--- config.mk ---
export PLATFORM = asap7
export DESIGN_NAME = dram_reset_sequencer
export DESIGN_NICKNAME = d
export VERILOG_FILES = /design/src/rtl/dram_rst_pkg.sv /design/src/rtl/dram_reset_sequencer_bit_sync.sv /design/src/rtl/dram_reset_sequencer.sv
export SDC_FILE = /design/constraint.sdc
export NUM_CORES = 1
export LEC_CHECK = 0
export ABC_AREA = 1
export BUFFER_PORTS_ARGS = -buffer_cell BUFx2_ASAP7_75t_R
export CAP_MARGIN = 20
export CORE_ASPECT_RATIO = 2
export CORE_MARGIN = 2
export CORE_UTILIZATION = 61
export CORNER = TC
export DETAILED_ROUTE_END_ITERATION = 10
export PLACE_DENSITY_LB_ADDON = 0.05
export SYNTH_ARGS = -nofsm -noshare
export SYNTH_HDL_FRONTEND = slang
export SYNTH_SLANG_ARGS = --single-unit
export TNS_END_PERCENT = 20
--- constraint.sdc ---
# times in ps, capacitances in fF
create_clock -name clk_166_67_mhz -period 395 [get_ports clk_166_67_mhz]
set_clock_uncertainty 5 [all_clocks]
set_input_delay 118.5 -clock clk_166_67_mhz [delete_from_list [all_inputs] [get_ports clk_166_67_mhz]]
set_output_delay 118.5 -clock clk_166_67_mhz [all_outputs]
set_load 0.5 [all_outputs]
--- src/rtl/dram_rst_pkg.sv ---
// rtl/dram_rst_pkg.sv - shared state encoding and widths for the DRAM reset sequencer
package dram_rst_pkg;

  // Values are visible on o_state, so the encoding is fixed
  typedef enum logic [2:0] {
    S_RESET = 3'd0,
    S_HOLD  = 3'd1,
    S_CALIB = 3'd2,
    S_RUN   = 3'd3,
    S_FAIL  = 3'd4
  } state_e;

  localparam int LOST_W = 4;

endpackage

--- src/rtl/dram_reset_sequencer_bit_sync.sv ---
// rtl/dram_reset_sequencer_bit_sync.sv - multi-flop single-bit synchronizer with async preset/clear
module bit_sync #(
  parameter int STAGES = 2
) (
  input  logic clk,
  input  logic rstx_async,
  input  logic i_rst_val,
  input  logic i_d,
  output logic o_q
);

  logic [STAGES-1:0] r_chain;

  // Shift the input through the chain; async reset loads every flop with the reset value
  always_ff @(posedge clk or negedge rstx_async) begin
    if (!rstx_async) begin
      r_chain <= {STAGES{i_rst_val}};
    end else begin
      r_chain <= {r_chain[STAGES-2:0], i_d};
    end
  end

  assign o_q = r_chain[STAGES-1];

endmodule

--- src/rtl/dram_reset_sequencer.sv ---
// rtl/dram_reset_sequencer.sv - DRAM sys_rst sequencer with calibration timeout and retry
module dram_reset_sequencer
  import dram_rst_pkg::*;
#(
  parameter int SYNC_STAGES          = 2,
  parameter int RST_HOLD_CYCLES      = 16,
  parameter int CALIB_TIMEOUT_CYCLES = 33333334,
  parameter int MAX_RETRIES          = 3,
  parameter int CNT_W                = $clog2(CALIB_TIMEOUT_CYCLES + 1),
  parameter int RETRY_W              = $clog2(MAX_RETRIES + 1)
) (
  input  logic               clk_166_67_mhz,
  input  logic               dram_rstx_async,
  input  logic               i_calib_complete,
  output logic               o_dram_rst,
  output logic               o_calib_done,
  output logic               o_calib_fail,
  output logic [RETRY_W-1:0] o_retry_count,
  output logic [LOST_W-1:0]  o_lost_count,
  output logic [2:0]         o_state
);

  localparam logic [CNT_W-1:0]   HOLD_LAST = CNT_W'(RST_HOLD_CYCLES - 1);
  localparam logic [CNT_W-1:0]   TO_LAST   = CNT_W'(CALIB_TIMEOUT_CYCLES - 1);
  localparam logic [RETRY_W-1:0] RETRY_MAX = RETRY_W'(MAX_RETRIES);

  logic               w_rst_rel;
  logic               w_calib_s;

  state_e             r_state;
  state_e             w_state_nxt;
  logic [CNT_W-1:0]   r_cnt;
  logic [CNT_W-1:0]   w_cnt_nxt;
  logic [RETRY_W-1:0] r_retry;
  logic [RETRY_W-1:0] w_retry_nxt;
  logic [LOST_W-1:0]  r_lost;
  logic [LOST_W-1:0]  w_lost_nxt;
  logic               r_dram_rst;
  logic               r_calib_done;
  logic               r_calib_fail;

  // Reset release: asserts with the board reset, deasserts after SYNC_STAGES edges
  bit_sync #(.STAGES(SYNC_STAGES)) u_rst_sync (
    .clk        (clk_166_67_mhz),
    .rstx_async (dram_rstx_async),
    .i_rst_val  (1'b0),
    .i_d        (1'b1),
    .o_q        (w_rst_rel)
  );

  // init_calib_complete comes from the UI clock domain
  bit_sync #(.STAGES(SYNC_STAGES)) u_calib_sync (
    .clk        (clk_166_67_mhz),
    .rstx_async (dram_rstx_async),
    .i_rst_val  (1'b0),
    .i_d        (i_calib_complete),
    .o_q        (w_calib_s)
  );

  // Next-state, cycle counter and status counters; counter clears on every transition
  always_comb begin
    w_state_nxt = r_state;
    w_cnt_nxt   = r_cnt + CNT_W'(1);
    w_retry_nxt = r_retry;
    w_lost_nxt  = r_lost;
    case (r_state)
      S_RESET: begin
        w_cnt_nxt = '0;
        if (w_rst_rel) begin
          w_state_nxt = S_HOLD;
        end
      end
      S_HOLD: begin
        if (r_cnt == HOLD_LAST) begin
          w_state_nxt = S_CALIB;
          w_cnt_nxt   = '0;
        end
      end
      S_CALIB: begin
        if (w_calib_s) begin
          // Calibration wins even on the timeout cycle
          w_state_nxt = S_RUN;
          w_cnt_nxt   = '0;
        end else if (r_cnt == TO_LAST) begin
          w_cnt_nxt = '0;
          if (r_retry < RETRY_MAX) begin
            w_retry_nxt = r_retry + RETRY_W'(1);
            w_state_nxt = S_HOLD;
          end else begin
            w_state_nxt = S_FAIL;
          end
        end
      end
      S_RUN: begin
        w_cnt_nxt = '0;
        if (!w_calib_s) begin
          w_state_nxt = S_HOLD;
          if (r_lost != '1) begin
            w_lost_nxt = r_lost + LOST_W'(1);
          end
        end
      end
      S_FAIL: begin
        w_cnt_nxt = '0;
      end
      default: begin
        w_state_nxt = S_RESET;
        w_cnt_nxt   = '0;
      end
    endcase
  end

  // State and counters; board reset aborts immediately from any state
  always_ff @(posedge clk_166_67_mhz or negedge dram_rstx_async) begin
    if (!dram_rstx_async) begin
      r_state <= S_RESET;
      r_cnt   <= '0;
      r_retry <= '0;
      r_lost  <= '0;
    end else begin
      r_state <= w_state_nxt;
      r_cnt   <= w_cnt_nxt;
      r_retry <= w_retry_nxt;
      r_lost  <= w_lost_nxt;
    end
  end

  // Outputs decoded from next-state so they move on the same edge as the state
  always_ff @(posedge clk_166_67_mhz or negedge dram_rstx_async) begin
    if (!dram_rstx_async) begin
      r_dram_rst   <= 1'b1;
      r_calib_done <= 1'b0;
      r_calib_fail <= 1'b0;
    end else begin
      r_dram_rst   <= !((w_state_nxt == S_CALIB) || (w_state_nxt == S_RUN));
      r_calib_done <= (w_state_nxt == S_RUN);
      r_calib_fail <= (w_state_nxt == S_FAIL);
    end
  end

  assign o_dram_rst    = r_dram_rst;
  assign o_calib_done  = r_calib_done;
  assign o_calib_fail  = r_calib_fail;
  assign o_retry_count = r_retry;
  assign o_lost_count  = r_lost;
  assign o_state       = r_state;

endmodule

==> results of run 1 <==
where the power goes:
| part | switching, W | internal [W] |
|---|---|---|
| clock network | 0.0000399 | 0.0000356 |
| registers | 0.0000157 | 0.0000945 |
| logic | 0.0000572 | 0.0000356 |
| total | 0.000113 | 0.000166 |
cell type report:
cell class | instances | area share [%]
timing repair buffer | 15 | 2.70
sequential | 40 | 36.9
clock buffer | 7 | 1.88
clock inverter | 1 | 0.249
tap | 78 | 5.54
tie | 41 | 4.37
inverter | 35 | 3.80
multi-input combinational | 170 | 44.5
flip-flops by register name (all words and copies together) (netlist names):
signal                cells
o_retry_count             2
o_dram_rst                1
u_calib_sync.r_chain      2
r_cnt                    25
o_calib_done              1
o_state                   2
o_lost_count              4
u_rst_sync.r_chain        2
o_calib_fail              1
through the flow:
stage | hold slack (ps) | total power, W | cells | worst slack (ps)
after floorplan | 41.6 | 0.000197 | 289 | 107
after global placement | 43.2 | 0.000206 | 379 | 65.6
after detailed placement | 43.6 | 0.000206 | 379 | 62.2
after CTS | 41.5 | 0.000281 | 387 | 54.9
after global routing | 42.5 | 0.000290 | 387 | 33.5
final | 41.4 | 0.000279 | 387 | 48.2
layout by cell type (no fill, tap or decap), types with 4 or more instances in the layout:
cell type / count
XOR2x2: 14
NAND3x1: 10
AND2x2: 6
AND4x1: 8
NOR2x1: 55
OR3x1: 5
OAI21x1: 8
XNOR2x2: 7
BUFx2: 19
AO21x1: 4
AOI21x1: 6
DFFASRHQNx1: 40
INVx1: 33
AND3x1: 6
TIEHIx1: 41
NAND2x1: 29
routing by layer:
metal	routed length [µm]	GRT usage, %	share of wire, %	vias to the layer above
M1	-	-	-	845
M2	169	8.35	30	1162
M3	357	13.7	63	68
M4	26	1.43	4.6	14
M5	12	1.63	2.1	0
M6	0	0	0	0
M7	0	0	0	-
final timing paths:
check	startpoint	endpoint	slack, ps	cells after the start
worst max-delay path	r_cnt[1]$_DFF_PN0_	r_cnt[24]$_DFF_PN0_	48	7
worst min-delay path	u_calib_sync.r_chain[0]$_DFF_PN0_	u_calib_sync.r_chain[1]$_DFF_PN0_	41	1
worst max register to register	r_cnt[1]$_DFF_PN0_	r_cnt[24]$_DFF_PN0_	48	7
worst min register to register	u_calib_sync.r_chain[0]$_DFF_PN0_	u_calib_sync.r_chain[1]$_DFF_PN0_	41	1
max in group asynchronous	dram_rstx_async	r_cnt[14]$_DFF_PN0_	234	2
min in group asynchronous	dram_rstx_async	o_lost_count[2]$_DFFE_PN0P_	63	1
cell families after synthesis:
group,share of synthesized area [%]
other,0.124
buffers and inverters,5.44
flip-flops,42.8
AO/OA/AOI/OAI,6.47
AND/OR/NAND/NOR,35.6
XOR/XNOR,9.51
==> results.cfg, run 1 <==
[finish]
num_antenna_cells = 0
multi_input_area_um2 = 18.3
final_util_pct = 73.7
layout.nets = 311
area_growth_pct = 15.9
drive_gt1_share_pct = 19.7
nFillCells = 315
seq_area_um2 = 15.2
final_area_um2 = 41.0

[synth]
netlist_area_um2 = 35.4
synth_ff_type = DFFASRHQNx1
ys_top_cells_by_count = NOR2x1, DFFASRHQNx1, INVx1
synth_area_leaders = DFFASRHQNx1, NOR2x1, NAND2x1
synthCells = 249
yosysTopAreaCell = DFFASRHQNx1
postSynth.asyncResetShare_pct = 100
synth_top_area_share_pct = 42.8
yosysWarnings = 1
syn_area_per_cell_um2 = 0.142
synth_cell_types = 22
synth.most_common_cell = NOR2x1
yosysSeqAreaShare_pct = 42.8
synth_seq_cells = 40

[sta]
max_slew.worst_pin.slew_ps = 139
finalHoldViolCount = 0
period_needed_ps = 347
finalCritPeriodShare_pct = 87.8
rsz0062_at_grt = false
slew_headroom_pct = 56.7
finalSetupTns_ps = 0
setup_viol_count_final = 0
fmax_mhz = 2880
slew_viol_final = 0

[critical_path]
crit_arrival_ps = 376
crit_buf_inv = 1
max_stage_delay_ps = 87
critical-path-top-delay-family = simple AND/OR/NAND/NOR gates
cp_cell_sequence = NOR2x2 -> NAND2x2 -> INVx1 -> AND3x1 -> AOI21x1 -> NOR2x2 -> AOI21x1
cp_max_fo = 22
end_kind = register
critPathRequiredTime_ps = 424
crit_type = reg2reg
start_kind = register
slowest_stage = DFFASRHQNx1

[cts]
cts_buffer_depth = 2
clk_pin_slew_worst_paths_ps = 38
clock_latency_ps = 55
post_cts_resized = 0
cts-root-buf = BUFx2
cts_hold_buf = 0
numClockSinks = 40
cts_setup_buffers = 0
cts_buffers = 5
cts_tree = built
cts-htree-levels = 2

[drt]
post_drt_wl_per_cell_um = 1.46
vias = 2089
vias_per_cell = 5.40
ant_nets = 0
drcViolationCount = 0
drt_iter0_drc = 29
dr.pass1.iters = 2
wirelength_um = 566

[floorplanning]
die_y_um = 14.8
fp-row-count = 39
die_width_um = 9.39
ios = 15
core_um2 = 55.7
start_util_pct = 63.5
die-area_um2 = 139

[global_routing]
grt_pass1_vias = 2059
grtUsageTotal_pct = 5.29
grt_max_degree = 24
grt_pass1_wl_um = 934
overflow = 0

[pwr]
ir_worst_vdd_v = 0.00569
power_leakage_nw = 27.6
power.density_mw_per_mm2 = 6790

[run]
maxCapViolCount = 0

[place]
postPlaceCellArea_um2 = 40.2
gp_congestion = 0.525
dp_hpwl_um = 474
port_buffers = 14

[outcome]
status = finished clean

[worst_hold_path]
min_path_type = reg2reg
(Power assumes the default switching activity.)
==> run 2, diff against run 1 <==
--- a/config.mk
+++ b/config.mk
@@ -5,12 +5,11 @@
 export SDC_FILE = /design/constraint.sdc
 export NUM_CORES = 1
 export LEC_CHECK = 0
-export ABC_AREA = 1
 export BUFFER_PORTS_ARGS = -buffer_cell BUFx2_ASAP7_75t_R
 export CAP_MARGIN = 20
 export CORE_ASPECT_RATIO = 2
 export CORE_MARGIN = 2
-export CORE_UTILIZATION = 61
+export CORE_UTILIZATION = 60
 export CORNER = TC
 export DETAILED_ROUTE_END_ITERATION = 10
 export PLACE_DENSITY_LB_ADDON = 0.05
==> constraint.sdc (replaced) <==
# times in ps, capacitances in fF
create_clock -name clk_166_67_mhz -period 380 [get_ports clk_166_67_mhz]
set_clock_uncertainty 5 [all_clocks]
set_input_delay 114 -clock clk_166_67_mhz [delete_from_list [all_inputs] [get_ports clk_166_67_mhz]]
set_output_delay 114 -clock clk_166_67_mhz [all_outputs]
set_load 0.5 [all_outputs]
==> run 2 against run 1 <==
Compared with the run above:
- die area down 8.6%
- total power up 2.2%
- synthesized area down 14%
- design area down 13%
- combinational power down 5.0%
- largest power group unchanged
==> results.cfg, run 2 <==
[cts]
post_cts_resized = 0
cts-htree-levels = 2
clk_pin_slew_worst_paths_ps = 36
cts_buffer_depth = 2
numClockSinks = 40
cts_hold_buf = 0
cts_setup_buffers = 0
cts_tree = built
cts_buffers = 5
clock_latency_ps = 54
cts-root-buf = BUFx2

[place]
gp_congestion = 0.556
post-place-ws_ps = 50.0
dp_hpwl_um = 444
port_buffers = 14

[finish]
final_cell_mix = TIEHIx1, DFFASRHQNx1, INVx1
largest_reg_flops = 25
final_common_cell = TIEHIx1
area_growth_pct = 18.3
layout.nets = 271
final_util_pct = 74.2
num_antenna_cells = 0
top_register = r_cnt
drive_gt1_share_pct = 22.7

[drt]
ant_nets = 0
vias = 2063
wl_m2_um = 165
dr_wl_m4_um = 29
post_drt_wl_per_cell_um = 1.61
wirelength_um = 549
dr.pass1.iters = 2
drt_iter0_drc = 67
route.m3.wl_um = 338
vias_per_cell = 6.05
highest_layer = M5
drcViolationCount = 0

[synth]
netlist_area_um2 = 30.3
yosysSeqAreaShare_pct = 50.1
yosysWarnings = 1
synth_ff_type = DFFASRHQNx1
yosysTopAreaCell = DFFASRHQNx1
synthCells = 209
synth_top_area_share_pct = 50.1
synth_seq_cells = 40
synth_cell_types = 25
synth_area_leaders = DFFASRHQNx1, AND3x1, OR3x1
synth.most_common_cell = DFFASRHQNx1
postSynth.asyncResetShare_pct = 100
syn_area_per_cell_um2 = 0.145
ys_top_cells_by_count = DFFASRHQNx1, INVx1, AND3x1

[run]
maxCapViolCount = 0

[sta]
fmax_mhz = 2990
worst_slack_ps = 45.6
period_needed_ps = 334
finalCritPeriodShare_pct = 88.0
rsz0062_at_grt = false
finalSetupTns_ps = 0
slew_viol_final = 0
finalHoldViolCount = 0
setup_viol_count_final = 0
slew_headroom_pct = 63.8
max_slew.worst_pin.slew_ps = 116

[floorplanning]
die-area_um2 = 127
die_width_um = 9.02
fp-row-count = 36
start_util_pct = 62.7
ios = 15
die_y_um = 14.0
core_um2 = 48.3

[critical_path]
end_kind = register
start_kind = register
r2r_start = r_cnt[4]$_DFF_PN0_
rrSetupSlack_ps = 46
crit_type = reg2reg
reg2reg_depth = 5
critPathRequiredTime_ps = 412
cp_max_fo = 6
crit_arrival_ps = 366
r2r-end = r_cnt[16]$_DFF_PN0_

[pwr]
power.density_mw_per_mm2 = 7940
power_leakage_nw = 25.5
ir_worst_vdd_v = 0.00411

[global_routing]
overflow = 0
grt_pass1_vias = 2023
grtUsageTotal_pct = 5.60
grt_pass1_wl_um = 923
grt_max_degree = 26

[worst_hold_path]
hold_depth = 1
min_path_type = reg2reg
min_from = u_calib_sync.r_chain[0]$_DFF_PN0_
whs_endpoint = u_calib_sync.r_chain[1]$_DFF_PN0_

[outcome]
status = finished clean
==> run 2: cell count changes in the layout (fill, tap and decap cells not counted), sizes merged, moves of 5 or more <==
| cell | delta |
|---|---|
| AND3 | +16 |
| OR4 | +14 |
| OA211 | +6 |
| NAND2 | -14 |
| XNOR2 | -6 |
| BUF | +8 |
| OR2 | +7 |
| NAND3 | -10 |
| AOI21 | -5 |
| INV | -13 |
| NOR2 | -52 |
| OR3 | +14 |
| XOR2 | -11 |
==> run 2: per-stage QoR <==
step	hold WS, ps	power [W]	cell area [µm²]	cells
2_1_floorplan	41.6	0.000204	32.0	249
3_3_place_gp	41.8	0.000218	35.1	333
3_5_place_dp	43.4	0.000219	35.1	333
4_1_cts	38.4	0.000285	35.8	341
5_1_grt	41.1	0.000295	35.8	341
6_report	37.0	0.000285	35.8	341
==> run 2: kinds of logic after synthesis <==
logic type	share of synthesized area, %
simple gates	34.0
flops	50.1
buf+inv	5.92
compound gates	7.70
xor+xnor	2.12
other cells	0.144
==> run 2: cell type report <==
cell class,instances,area [µm²]
tie cells,41,1.79
fillers,276,12.5
clock inverters,1,0.0729
multi-input cells,135,13.3
inverters,22,0.962
well taps,72,2.10
repair buffers,23,1.81
clock buffers,7,0.642
flip-flops and latches,40,15.2
==> run 2: critical path, stage by stage (launching register included) <==
cell	delay [ps]
DFFASRHQNx1	89
OR4x1	60
OR4x1	56
OR4x2	61
NAND2x1	15
AND3x2	28
==> run 2: worst max-delay path by stage <==
stage / from / end / depth (start not counted)
floorplan: r_cnt[4]$_DFF_PN0_ / r_cnt[16]$_DFF_PN0_ / 5
global placement: r_cnt[4]$_DFF_PN0_ / r_cnt[16]$_DFF_PN0_ / 5
detailed placement: r_cnt[4]$_DFF_PN0_ / r_cnt[16]$_DFF_PN0_ / 5
CTS: r_cnt[4]$_DFF_PN0_ / r_cnt[16]$_DFF_PN0_ / 5
global route: r_cnt[4]$_DFF_PN0_ / r_cnt[16]$_DFF_PN0_ / 5
finish: r_cnt[4]$_DFF_PN0_ / r_cnt[16]$_DFF_PN0_ / 5
==> run 2: routing by layer <==
layer	vias up	track usage, %
M1	798	-
M4	17	1.15
M2	1155	9.42
M6	0	0
M7	-	0
M5	0	1.87
M3	93	14.1
==> run 2: where the power goes <==
part / internal, W / switching (W)
combinational: 0.0000438 / 0.0000444
sequential: 0.000103 / 0.0000252
clock: 0.0000280 / 0.0000401
